--- config.mk ---
export PLATFORM = ihp-sg13g2
export DESIGN_NAME = tl_burst_arbiter_d
export DESIGN_NICKNAME = d
export VERILOG_FILES = /design/src/rtl/tl_pkg.sv /design/src/rtl/tl_rr_pick.sv /design/src/rtl/tl_burst_arbiter_d.sv
export SDC_FILE = /design/constraint.sdc
export NUM_CORES = 1
export LEC_CHECK = 0
export BUFFER_PORTS_ARGS = -buffer_cell sg13g2_buf_2
export CORE_MARGIN = 20
export CORE_UTILIZATION = 36
export CTS_CLUSTER_DIAMETER = 50
export DETAILED_ROUTE_END_ITERATION = 10
export HOLD_SLACK_MARGIN = 0.02
export PLACE_DENSITY = 0.85
export SYNTH_ARGS = -nofsm -noshare
export SYNTH_HDL_FRONTEND = slang
export SYNTH_HIERARCHICAL = 1
export SYNTH_SLANG_ARGS = --single-unit
--- constraint.sdc ---
create_clock -name clk_i -period 2.88 [get_ports clk_i]
set_input_delay 0.288 -clock clk_i [delete_from_list [all_inputs] [get_ports clk_i]]
set_output_delay 0.288 -clock clk_i [all_outputs]
set_load 0.05 [all_outputs]
--- src/rtl/tl_pkg.sv ---
// TileLink D-channel types shared by the D-channel arbiter and its picker.
package tl_pkg;

    typedef enum logic [2:0] {
        AccessAck     = 3'd0,
        AccessAckData = 3'd1,
        HintAck       = 3'd2,
        Grant         = 3'd4,
        GrantData     = 3'd5,
        ReleaseAck    = 3'd6
    } tl_d_op_e;

    typedef struct packed {
        tl_d_op_e    opcode;
        logic [1:0]  param;
        logic [3:0]  size;
        logic [7:0]  source;
        logic [7:0]  sink;
        logic        denied;
        logic [63:0] data;
        logic        corrupt;
    } tl_d_t;

    typedef enum logic [0:0] {
        StIdle,
        StBurst
    } arb_state_e;

    function automatic logic d_has_data(input tl_d_op_e op);
        return (op == AccessAckData) || (op == GrantData);
    endfunction

endpackage

--- src/rtl/tl_rr_pick.sv ---
// Combinational round-robin picker: first set request at or after ptr_i, searching cyclically.
module tl_rr_pick #(
    parameter int unsigned N    = 2,
    parameter int unsigned IdxW = (N > 1) ? $clog2(N) : 1
) (
    input  logic [N-1:0]    req_i,
    input  logic [IdxW-1:0] ptr_i,
    output logic [N-1:0]    gnt_o,
    output logic [IdxW-1:0] idx_o
);

    logic            found;
    logic [IdxW-1:0] cand;

    always_comb begin
        gnt_o = '0;
        idx_o = '0;
        found = 1'b0;
        cand  = '0;
        for (int unsigned i = 0; i < N; i++) begin
            cand = IdxW'((32'(ptr_i) + i) % N);
            if (!found && req_i[cand]) begin
                found = 1'b1;
                idx_o = cand;
            end
        end
        if (found) begin
            gnt_o[idx_o] = 1'b1;
        end
    end

endmodule

--- src/rtl/tl_burst_arbiter_d.sv ---
// N-to-1 TileLink D-channel arbiter: round-robin between messages, locked for a whole burst.
// Define TL_ARB_D_PRIO_EN to add prio_i, which restricts the idle search to prioritised sources.
module tl_burst_arbiter_d
    import tl_pkg::*;
#(
    parameter int unsigned  N_SRC      = 2,
    parameter type          DATA_T     = tl_d_t,
    parameter int unsigned  BEAT_BYTES = 8,
    parameter int unsigned  MAX_SIZE   = 6,
    localparam int unsigned IdxW       = (N_SRC > 1) ? $clog2(N_SRC) : 1
) (
    input  logic             clk_i,
    input  logic             rst_i,
    input  DATA_T            inp_bits_i [N_SRC],
    input  logic [N_SRC-1:0] inp_valid_i,
`ifdef TL_ARB_D_PRIO_EN
    input  logic [N_SRC-1:0] prio_i,
`endif
    output logic [N_SRC-1:0] inp_ready_o,
    output DATA_T            oup_bits_o,
    output logic             oup_valid_o,
    input  logic             oup_ready_i,
    output logic             oup_first_o,
    output logic             oup_last_o,
    output logic [IdxW-1:0]  grant_idx_o,
    output logic             busy_o
);

    localparam int unsigned BeatLog = $clog2(BEAT_BYTES);
    localparam int unsigned MaxLog  = (MAX_SIZE > BeatLog) ? MAX_SIZE - BeatLog : 0;
    localparam int unsigned CntW    = MaxLog + 1;

    arb_state_e      state_q, state_d;
    logic [IdxW-1:0] rr_ptr_q, rr_ptr_d;
    logic [IdxW-1:0] lock_idx_q, lock_idx_d;
    logic [IdxW-1:0] hold_idx_q, hold_idx_d;
    logic            hold_q, hold_d;
    logic [CntW-1:0] beats_left_q, beats_left_d;

    logic [N_SRC-1:0] req;
    logic [N_SRC-1:0] pick_gnt;
    logic [IdxW-1:0]  pick_idx;
    logic [IdxW-1:0]  grant_idx;
    logic [N_SRC-1:0] grant_oh;
    logic [CntW-1:0]  beats;
    int unsigned      size_eff;
    logic             hs;

`ifdef TL_ARB_D_PRIO_EN
    assign req = (|(inp_valid_i & prio_i)) ? (inp_valid_i & prio_i) : inp_valid_i;
`else
    assign req = inp_valid_i;
`endif

    tl_rr_pick #(
        .N    (N_SRC),
        .IdxW (IdxW)
    ) u_pick (
        .req_i (req),
        .ptr_i (rr_ptr_q),
        .gnt_o (pick_gnt),
        .idx_o (pick_idx)
    );

    // Oversized transfers clamp to MAX_SIZE so the counter can never overflow.
    always_comb begin
        size_eff = 32'(oup_bits_o.size);
        if (size_eff > MAX_SIZE) begin
            size_eff = MAX_SIZE;
        end
        beats = CntW'(1);
        if (d_has_data(oup_bits_o.opcode) && (size_eff > BeatLog)) begin
            beats = CntW'(1) << (size_eff - BeatLog);
        end
    end

    always_ff @(posedge clk_i or negedge rst_i) begin
        if (!rst_i) begin
            state_q      <= StIdle;
            rr_ptr_q     <= '0;
            lock_idx_q   <= '0;
            hold_idx_q   <= '0;
            hold_q       <= 1'b0;
            beats_left_q <= '0;
        end else begin
            state_q      <= state_d;
            rr_ptr_q     <= rr_ptr_d;
            lock_idx_q   <= lock_idx_d;
            hold_idx_q   <= hold_idx_d;
            hold_q       <= hold_d;
            beats_left_q <= beats_left_d;
        end
    end

    assign hs = oup_valid_o & oup_ready_i;

    always_comb begin
        state_d      = state_q;
        rr_ptr_d     = rr_ptr_q;
        lock_idx_d   = lock_idx_q;
        hold_idx_d   = hold_idx_q;
        hold_d       = hold_q;
        beats_left_d = beats_left_q;
        unique case (state_q)
            StIdle: begin
                // A presented but unaccepted winner keeps the grant until it is taken.
                hold_d     = oup_valid_o & ~oup_ready_i;
                hold_idx_d = grant_idx;
                if (hs) begin
                    rr_ptr_d = (grant_idx == IdxW'(N_SRC - 1)) ? '0 : grant_idx + 1'b1;
                    if (beats > CntW'(1)) begin
                        lock_idx_d   = grant_idx;
                        beats_left_d = beats - 1'b1;
                        state_d      = StBurst;
                    end
                end
            end
            StBurst: begin
                hold_d = 1'b0;
                if (hs) begin
                    beats_left_d = beats_left_q - 1'b1;
                    if (beats_left_q == CntW'(1)) begin
                        state_d = StIdle;
                    end
                end
            end
            default: state_d = StIdle;
        endcase
    end

    always_comb begin
        grant_idx = pick_idx;
        grant_oh  = pick_gnt;
        if (state_q == StBurst) begin
            grant_idx = lock_idx_q;
        end else if (hold_q) begin
            grant_idx = hold_idx_q;
        end
        if ((state_q == StBurst) || hold_q) begin
            grant_oh            = '0;
            grant_oh[grant_idx] = 1'b1;
        end
        oup_bits_o  = inp_bits_i[grant_idx];
        oup_valid_o = rst_i & inp_valid_i[grant_idx];
        inp_ready_o = {N_SRC{oup_ready_i & rst_i}} & inp_valid_i & grant_oh;
        oup_first_o = (state_q == StIdle);
        oup_last_o  = (state_q == StIdle) ? (beats == CntW'(1)) : (beats_left_q == CntW'(1));
        busy_o      = (state_q == StBurst);
        grant_idx_o = grant_idx;
    end

    // Sizes beyond MAX_SIZE are clamped above but are still a protocol error upstream.
    assert property (@(posedge clk_i) disable iff (!rst_i)
                     oup_valid_o |-> (32'(oup_bits_o.size) <= MAX_SIZE));

endmodule

After elaboration in Yosys (flattened, before gate mapping)
Index checks and enable logic that the tools add are counted.
W data, S select, Z words.
{ "word_totals": {"input_bits": 187, "output_inout_bits": 98, "register_bits": 9} }
{ "op_classes": {"reduce_logical": 10, "n_shift": 1, "n_lt_le_gt_ge": 10, "n_eq_ne": 7, "bitwise_logic": 9, "muxes": 35, "add_sub_neg": 5} }
{ "ops": {"columns": ["op", "n"], "rows": [
  ["$mux W91", 3],
  ["$gt A32 B2 Y1 const B", 1],
  ["$shl A1 B32 Y4 const A", 1],
  ["$sub A32 B2 Y32 const B", 1],
  ["$mux W1", 20],
  ["$mux W4", 5],
  ["$eq A4 B1 Y1 const B", 2],
  ["$lt A1 B2 Y1 const B", 4],
  ["$pmux W4 S2", 1],
  ["$sub A4 B1 Y4 const B", 2],
  ["$ne A2 B1 Y1 const B", 3],
  ["$reduce_and A3 Y1", 2],
  ["$and A1 B1 Y1", 4],
  ["$and A2 B2 Y2", 2],
  ["$gt A4 B1 Y1 const B", 1],
  ["$gt A4 B3 Y1 const B", 1],
  ["$logic_and A1 B1 Y1", 4],
  ["$mux W2", 2],
  ["$pmux W1 S2", 2],
  ["$eq A3 B1 Y1 const B", 1],
  ["$eq A3 B3 Y1 const B", 1],
  ["$add A1 B1 Y1 const B", 2],
  ["$demux W1 S1", 2],
  ["$ge A1 B1 Y1 const B", 2],
  ["6 further kinds", 8]
]} }

Longest topological paths before layout
Gate-level depths: netlist (run 1).
{ "depth": {"word_depth": 21, "ltp_mapped": 9} }

By module
Netlist (run 1), hierarchy kept.
{ "by_module_without_submodules": {"columns": ["module", "instances", "seq_area_each_um2", "area_each_um2", "cells_per_inst"], "rows": [
  ["tl_burst_arbiter_d", 1, 440.9, 3082.7, 184],
  ["tl_rr_pick", 1, 0.0, 39.9, 5]
]} }

Least setup slack after synthesis (run 1)
Ideal clock, no wire load.
{ "synth_path": {"path_type": "input port to output port", "startpoint": "in inp_valid_i[0]", "endpoint": "out oup_bits_o[84] (netlist bit)", "slack_ps": 1064, "required_time_ps": 2592, "cell_stages": 8, "path_buffers": 2, "arrival_ps": 1528, "cell_sequence": "nand2b_1 and2_1 mux2_2 o21ai_1 buf_2 buf_8 inv_1 o21ai_1"} }
{ "synth_lines": {"columns": ["element", "line", "text"], "rows": [
  ["start: declaration", "tl_burst_arbiter_d.sv:15", "input logic [N_SRC-1:0] inp_valid_i,"],
  ["end: declaration", "tl_burst_arbiter_d.sv:20", "output DATA_T oup_bits_o,"]
]} }

==> metrics.txt, run 1 <==
number of remaining DRC errors=0; Final nets=671; num rows=23; setup violation total in the final timing report=0; final hold vios=0; worst-path fanout max=8; die width=133 µm; slowest CP cell=o21ai_1; Startpoint Class=flop; period utilization=0.773; cts hold-fix bufs=0; crit end category=primary output; Num CTS Buffers=3; FMAX=449 MHz; average size of a mapped cell=roughly 17 µm²; Synth Register Bits=9; Worst-Skew Late Latency=0.17 ns; GRT Overall Usage=0.131; CP Buf/Inv Count=4; Slew Viols, Final=0; Post-Route Setup TNS=0 ns; area delta synth->final=80.3%; kind of critical path=flop to primary output; routed length per placed instance=37.8 µm; syn_nets=376; VDD IR max=2.42 mV; Via density=around 5.5; total grt overflow=0; DRT Pass-1 Iters=6; chip height=133 µm; share of layout cells above drive strength 1=0.605; number of buffers added on ports=284; placed inst area=0.00558 mm²; Clock Skews=0.00126 ns; max-fanout violation count=0; Synth Cell Area=0.00312 mm²; Post-DP HPWL=17300 µm; H-tree depth=1; Layout Utilization=0.699; Clock Tree Buf Depth=2; unrepaired setup endpoints after global routing=false; area of the multi-input gates=between 0.002 and 0.0025 mm²; post-synthesis sequential area ratio=0.141; Min-Delay Path Class=flop to flop; CP top delay family=buffers and inverters; Cell Pwr Density=329 mW/mm²; Final Critical Period=approximately 2.2 ns; Cell Chain, Critical Path=nand2b_1, and2_1, mux2_2, o21ai_1, buf_1, buf_2, buf_1, mux2_1, buf_2; Detail Route Antenna Nets=0; clock tree root driver cell=buf_4; post-CTS setup buffer count=0; P_leak=200 nW; CP peak stage delay=0.25 ns; Storage cell area=441 µm²; # Taps=0; DRT Wirelength=18200 µm; actual slew at the worst max-slew pin=0.260 ns; Iter 0 DRT Violations=224; first-pass GRT wire length=23800 µm; number of global-route vias before repair=approximately 2500; Syn Inst Count=around 190; Final Instance Area=0.00563 mm²; number of library cell types mapped by synthesis=24; Ports=about 290; fin cells=approximately 480; critical path arrival=1.94 ns; total number of vias=2640; RD Place Congestion=0.757; antenna violations before repair=0; Post-CTS Resized=0; Rel. slew slack=0.896; Fill cells=410; reg2reg setup slack=about 1.2 ns; Sink Count=9; status=complete, no violations; data required time at the worst endpoint=2.59 ns; initial core utilization=0.388; Ant. Diodes=0; Core Footprint=about 0.0081 mm²; CTS tree=built; Clock Pin Slew Worst Setup and Hold Paths=~0.040 ns; Max-cap violations=0; DP Cell Count=479; die area=about 0.018 mm²; Synthesis Warnings=4; largest net degree at the start of global routing=9
==> cell usage in the layout, fill, tap and decap left out, drive strengths merged <==
| cell type | instances |
|---|---|
| nor3 | 5 |
| nor4 | 1 |
| and2 | 5 |
| a21o | 4 |
| a221oi | 3 |
| dfrbpq | 9 |
| o21ai | 9 |
| nand3 | 3 |
| nand2b | 5 |
| or2 | 2 |
| nand2 | 4 |
| nand4 | 1 |
| inv | 8 |
| and3 | 2 |
| buf | 306 |
| and4 | 2 |
| nor2b | 3 |
| a21oi | 6 |
| or4 | 1 |
| nor2 | 7 |
| mux2 | 97 |
==> routing by layer <==
| metal | global-route usage | vias up | routed length (µm) |
|---|---|---|---|
| Metal4 | 0.0152 | 0 | 999 |
| Metal3 | 0.208 | 108 | 8440 |
| Metal5 | 0 | - | 0 |
| Metal2 | 0.318 | 1242 | 8810 |
| Metal1 | - | 1290 | - |
==> metrics by stage <==
stage	worst slack (ns)	power [mW]	hold slack, ns
3_3_place_gp	0.791	1.76	0.310
4_1_cts	0.653	1.85	0.322
6_report	0.655	1.85	0.319
5_1_grt	0.506	1.92	0.334
3_5_place_dp	0.690	1.78	0.312
2_1_floorplan	1.06	1.43	0.289
==> sequential cells by signal, indices dropped and copies added (netlist names) <==
signal and flops:
hold_idx_q 1, lock_idx_q 1, busy_o 1, hold_q 1
rr_ptr_q 1, beats_left_q 4
==> worst reg2reg max path, delay by kind of cell, from the launching register on <==
family          cells  stage delay, ns
compound gates      3            0.42
buf+inv             2            0.35
flops               1            0.20
mux                 2            0.39
simple gates        2            0.18
==> where the power goes <==
| group | switching (mW) | internal [mW] |
|---|---|---|
| clock network | 0.0294 | 0.0392 |
| registers | 0.0187 | 0.207 |
| logic | 0.952 | 0.603 |
| total | 1.00 | 0.850 |
==> final timing paths <==
kind,start,to,depth (start not counted)
max,rr_ptr_q,oup_bits_o[34],9
min,hold_idx_q,hold_idx_q,1
max reg2reg,rr_ptr_q,beats_left_q[2],9
min reg2reg,hold_idx_q,hold_idx_q,1
max in group asynchronous,rst_i,beats_left_q[2],2
min in group asynchronous,rst_i,hold_q,1
==> cell families (layout without fill, tap and decap cells) <==
kind of cell / Yosys count / in the layout / synth area share
multiplexers: 97 / 97 / 0.565
AND/OR/NAND/NOR: 41 / 41 / 0.125
AO/OA/AOI/OAI: 22 / 22 / 0.0738
buffers and inverters: 20 / 314 / 0.0953
flip-flops: 9 / 9 / 0.141
==> synthesized netlist by cell type <==
cell type | count | area (µm²)
a221oi_1 | 3 | 43.5
nor2_1 | 7 | 50.8
buf_8 | 10 | 236
buf_1 | 2 | 14.5
buf_2 | 1 | 9.07
o21ai_1 | 9 | 81.6
nand2b_1 | 5 | 45.4
a21o_1 | 4 | 50.8
and3_1 | 2 | 25.4
mux2_1 | 95 | 1720
and4_1 | 2 | 29.0
nand2_1 | 4 | 29.0
dfrbpq_1 | 9 | 441
nand4_1 | 1 | 10.9
or4_1 | 1 | 14.5
nor2b_1 | 3 | 27.2
inv_1 | 7 | 38.1
mux2_2 | 2 | 39.9
or2_1 | 2 | 18.1
nor4_2 | 1 | 21.8
nand3_1 | 3 | 27.2
a21oi_1 | 6 | 54.4
and2_1 | 5 | 45.4
nor3_1 | 5 | 45.4
==> area by class of cell <==
type | count | share of cell area
clock buffers | 3 | 0.00773
multi-input cells | 160 | 0.423
inverters | 7 | 0.00677
repair buffers | 303 | 0.483
flip-flops and latches | 9 | 0.0783
clock inverters | 1 | 0.000967
(Power assumes the default switching activity.)
==> inputs of run 2 (changes only) <==
--- a/config.mk
+++ b/config.mk
@@ -5,13 +5,14 @@
 export SDC_FILE = /design/constraint.sdc
 export NUM_CORES = 1
 export LEC_CHECK = 0
+export ABC_AREA = 1
 export BUFFER_PORTS_ARGS = -buffer_cell sg13g2_buf_2
 export CORE_MARGIN = 20
-export CORE_UTILIZATION = 36
+export CORE_UTILIZATION = 33
 export CTS_CLUSTER_DIAMETER = 50
 export DETAILED_ROUTE_END_ITERATION = 10
 export HOLD_SLACK_MARGIN = 0.02
-export PLACE_DENSITY = 0.85
+export PLACE_DENSITY = 0.8
 export SYNTH_ARGS = -nofsm -noshare
 export SYNTH_HDL_FRONTEND = slang
 export SYNTH_HIERARCHICAL = 1
==> constraint.sdc (replaced) <==
create_clock -name clk_i -period 2.1 [get_ports clk_i]
set_input_delay 0.21 -clock clk_i [delete_from_list [all_inputs] [get_ports clk_i]]
set_output_delay 0.21 -clock clk_i [all_outputs]
set_load 0.05 [all_outputs]
==> run 2 against run 1 <==
Against the previous run:
- register-to-register slack lost 0.67 ns
- sequential share of layout area is essentially flat
- setup slack lost 0.45 ns
- clock skew shrank 0.00057 ns
- die area grew 3.2%
- critical path type unchanged
==> metrics.txt, run 2 <==
most common cell after layout, fill and taps aside=buf_2; Cell Int Power=1.46 mW; area delta synth->final=88.8%; placed inst area=0.00560 mm²; Switch Pwr=1.88 mW; H-tree depth=1; Post-Route Setup TNS=0 ns; Post-CTS Resized=0; Clk pwr share=0.028; number of buffers added on ports=284; actual slew at the worst max-slew pin=0.238 ns; total number of vias=roughly 2600; post-synthesis sequential area ratio=0.147; status=complete, no violations; period utilization=0.901; critical path arrival=1.68 ns; hold depth=2; CTS tree=built; Syn Inst Count=207; Core Footprint=0.00862 mm²; share of power burned in registers=0.107; worst r2r path cells=12; GRT Overall Usage=0.118; Largest register FFs=4; die width=135 µm; Via density=5.13; largest net degree at the start of global routing=9; Final Instance Area=0.00565 mm²; Slew Viols, Final=0; cts hold-fix bufs=0; Final Critical Period=between 1.5 and 2 ns; cell taking the most area after synthesis=mux2_1; XOR/XNOR share of the synthesized area=0.00485; number of remaining DRC errors=0; Ant. Diodes=0; total grt overflow=0; post-synthesis simple-gate area fraction=0.209; post-CTS setup buffer count=0; Synth Register Bits=9; Startpoint Class=flop; DRT Pass-1 Iters=4; max-fanout violation count=0; Iter 0 DRT Violations=136; Clock Pin Slew Worst Setup and Hold Paths=0.04 ns; setup violation total in the final timing report=0; Detail Route Antenna Nets=0; DRT Wirelength=16500 µm; Cell Pwr Density=591 mW/mm²; Synth Cell Area=about 0.0030 mm²; num rows=24; Rel. slew slack=0.905; most common cell in the netlist=mux2_1; Max-cap violations=0; Sink Count=9; post-synthesis mux area share=0.528; RD Place Congestion=0.709; die area=around 0.018 mm²; Clock Tree Buf Depth=2; clock tree root driver cell=buf_4; share of layout cells above drive strength 1=0.620; most frequent cells in the layout=buf_2, mux2_1, nand2_1; Min-Delay Path Class=primary input to flop; unrepaired setup endpoints after global routing=false; combinational power share=0.865; average size of a mapped cell=14.5 µm²; Final nets=691; FMAX=528 MHz; P_leak=231 nW; kind of critical path=flop to primary output; top post-synthesis cells by area=mux2_1, dfrbpq_1, nand2_1; Compound-Gate Fraction of Synth Area=0.0321; sw frac=0.564; Ports=285; crit end category=primary output; routed length per placed instance=32.8 µm; largest family of logic cells by synthesized area=multiplexers; number of global-route vias before repair=2638; final hold vios=0; worst-path fanout max=8; first-pass GRT wire length=22100 µm; Worst-Skew Late Latency=0.17 ns; Clock Skews=0.000690 ns; Yosys top cell area share=0.528; Power Total=3.34 mW; top cells by count, synth=mux2_1, nand2_1, nand3_1; # Taps=0; data required time at the worst endpoint=about 1.9 ns; antenna violations before repair=0; Num CTS Buffers=3; Post-DP HPWL=15300 µm; initial core utilization=0.347; Synthesis Warnings=4; ys flop type=dfrbpq_1; number of library cell types mapped by synthesis=23; chip height=135 µm; syn_nets=just under 400; Reg with most FFs=beats_left_q; VDD IR max=7.39 mV
==> run 2: final timing paths <==
kind                       slack, ns         from         endpoint
min reg2reg                     0.30   hold_idx_q       hold_idx_q
max reg2reg                     0.54       busy_o  beats_left_q[1]
max in group asynchronous       1.59        rst_i           busy_o
max                             0.21       busy_o    oup_bits_o[8]
min in group asynchronous       0.27        rst_i           hold_q
min                             0.18  oup_ready_i           hold_q
==> run 2: power groups by stage <==
stage / logic, mW / clock network [mW] / registers (mW)
final: 2.89 / 0.0949 / 0.357
after global routing: 3.01 / 0.105 / 0.360
after CTS: 2.88 / 0.0976 / 0.356
after detailed placement: 2.87 / 0 / 0.359
after global placement: 2.83 / 0 / 0.357
after floorplan: 2.10 / 0 / 0.359
==> run 2: cells by family (layout without fill, tap and decap cells) <==
kind of cell | Yosys count | after routing
buf+inv | 29 | 325
flops | 9 | 9
compound gates | 10 | 10
simple gates | 71 | 71
mux | 87 | 87
xor+xnor | 1 | 1
==> run 2: cell type report <==
class                      instances  area, µm²
clock buffer                       3       43.5
fill                             475       2970
inverter                          17        103
sequential                         9        441
multi-input combinational        169       2320
clock inverter                     1       5.44
timing repair buffer             304       2740
==> run 2: worst max-delay path, stage by stage (launching register included) <==
cell and delay [ns]:
dfrbpq_1 0.28, buf_1 0.16, nand2_2 0.14, nand2_2 0.13, buf_1 0.19, buf_1 0.25
mux2_1 0.22, buf_2 0.14
==> run 2: stage by stage <==
step | utilization | hold slack, ns | instances | setup WS, ns
after global placement | 0.650 | 0.285 | 499 | 0.459
after CTS | 0.655 | 0.179 | 503 | 0.219
after detailed placement | 0.650 | 0.290 | 499 | 0.416
final | 0.655 | 0.185 | 503 | 0.207
after floorplan | - | 0.268 | 207 | 0.397
after global routing | 0.655 | 0.180 | 503 | 0.0742
==> run 2: layer usage <==
metal	track usage	up-vias	wire (µm)
Metal1	-	1314	-
Metal2	0.304	1197	8920
Metal3	0.181	70	7120
Metal4	0.00209	0	481
Metal5	0	-	0
==> inputs of run 3 (changes only) <==
--- a/config.mk
+++ b/config.mk
@@ -12,7 +12,7 @@
 export CTS_CLUSTER_DIAMETER = 50
 export DETAILED_ROUTE_END_ITERATION = 10
 export HOLD_SLACK_MARGIN = 0.02
-export PLACE_DENSITY = 0.8
+export PLACE_DENSITY = 0.82
 export SYNTH_ARGS = -nofsm -noshare
 export SYNTH_HDL_FRONTEND = slang
 export SYNTH_HIERARCHICAL = 1
==> run 3 against run 2 <==
Against the previous run:
- combinational power hardly changed
- die area unchanged
- cell area fell by 0.32%
- critical path type unchanged
- largest power group unchanged
- highest routed layer unchanged
==> metrics.txt, run 3 (same netlist as run 2, synthesis figures left out) <==
status=complete, no violations; unrepaired setup endpoints after global routing=false; worst slack, placed=0.481 ns; H-tree depth=1; placed inst area=roughly 0.0056 mm²; DRT Pass-1 Iters=4; Largest register FFs=4; DRT Wirelength=16000 µm; Metal4 WL post-DR=between 300 and 400 µm; die width=135 µm; largest net degree at the start of global routing=9; Final nets=691; Max-cap violations=0; Post-Route Setup TNS=0 ns; Core Footprint=0.00862 mm²; number of global-route vias before repair=2644; crit end category=primary output; clock tree root driver cell=buf_4; first-pass GRT wire length=21800 µm; Slew Viols, Final=0; Ant. Diodes=0; min-delay src=oup_ready_i; max-fanout violation count=0; post-CTS setup buffer count=0; Via density=5.03; Worst-Skew Late Latency=roughly 0.17 ns; Cell Pwr Density=588 mW/mm²; period utilization=0.830; antenna violations before repair=0; total number of vias=2528; Sink Count=9; actual slew at the worst max-slew pin=0.236 ns; Metal3 WL post-DR=6880 µm; final hold vios=0; RR Endpoint=beats_left_q[1]; RD Place Congestion=0.702; # Taps=0; VDD IR max=3.66 mV; number of remaining DRC errors=0; Clock Skews=0.00423 ns; cts hold-fix bufs=0; Clock Pin Slew Worst Setup and Hold Paths=0.04 ns; Min-Delay Path Class=primary input to flop; Post-DP HPWL=14800 µm; Critical R2R Launch=rr_ptr_q; area delta synth->final=88.2%; Hold Path Sink=hold_q; Final Instance Area=roughly 0.0056 mm²; Post-CTS Resized=0; initial core utilization=0.347; chip height=between 100 and 150 µm; FMAX=574 MHz; total grt overflow=0; critical path arrival=1.53 ns; most frequent cells in the layout=buf_2, mux2_1, nand2_1; Detail Route Antenna Nets=0; number of buffers added on ports=roughly 280; Rel. slew slack=0.906; Startpoint Class=flop; kind of critical path=flop to primary output; die area=0.0183 mm²; share of layout cells above drive strength 1=0.616; num rows=24; DRT Metal2 WL=8810 µm; reg2reg setup slack=0.66 ns; data required time at the worst endpoint=1.89 ns; routed length per placed instance=~32 µm; Ports=~290; P_leak=236 nW; most common cell after layout, fill and taps aside=buf_2; setup ws final=around 0.36 ns; worst-path fanout max=8; worst r2r path cells=16; setup violation total in the final timing report=0; Clock Tree Buf Depth=2; GRT Overall Usage=0.114; Final Critical Period=1.74 ns; CTS tree=built; Iter 0 DRT Violations=116; Num CTS Buffers=3; Reg with most FFs=beats_left_q; hold depth=2
==> run 3: cell count changes in the layout (fill, tap and decap cells not counted) <==
cell   before  now
buf_2     286  285
buf_1      17   19
buf_8       1    0
==> run 3: through the flow <==
step / util / cells / hold slack (ns) / total power [mW]
floorplan: - / 207 / 0.268 / 2.46
global placement: 0.648 / 499 / 0.281 / 3.17
detailed placement: 0.648 / 499 / 0.295 / 3.21
CTS: 0.653 / 503 / 0.181 / 3.31
global route: 0.653 / 503 / 0.181 / 3.45
finish: 0.653 / 503 / 0.185 / 3.31
==> run 3: how the worst max path moves through the flow <==
| stage | cells past startpoint | slack, ns | to | startpoint |
|---|---|---|---|---|
| global placement | 12 | 0.50 | oup_bits_o[79] | inp_valid_i[0] |
| CTS | 10 | 0.37 | oup_bits_o[90] | rr_ptr_q |
| floorplan | 8 | 0.40 | oup_last_o | busy_o |
| finish | 10 | 0.36 | oup_bits_o[80] | rr_ptr_q |
| global route | 10 | 0.25 | oup_bits_o[52] | rr_ptr_q |
| detailed placement | 12 | 0.48 | oup_bits_o[90] | inp_valid_i[0] |
==> run 3: cell type report <==
cell class,instances,area [µm²]
clock buffer,3,43.5
clock inverter,1,5.44
fill,459,2990
inverter,17,103
multi-input combinational,169,2320
sequential,9,441
timing repair buffer,304,2720
==> run 3: report_power, final <==
part / switching, mW / internal [mW]
logic: 1.79 / 1.07
clock network: 0.0408 / 0.0538
registers: 0.0363 / 0.318
==> run 3: worst max-delay path: stages (launching register included) <==
cell	delay (ns)
dfrbpq_1	0.22
nand2_2	0.07
nand2_2	0.04
nand2_1	0.06
nand2_2	0.04
nand2_2	0.06
nand2_2	0.08
buf_1	0.17
buf_1	0.25
mux2_1	0.22
buf_2	0.14
==> run 3: metal layers <==
metal	track usage	vias to the layer above	part of all wire
Metal1	-	1314	-
Metal2	0.296	1146	0.55
Metal3	0.174	68	0.43
Metal4	0.00235	0	0.020
Metal5	0	-	0
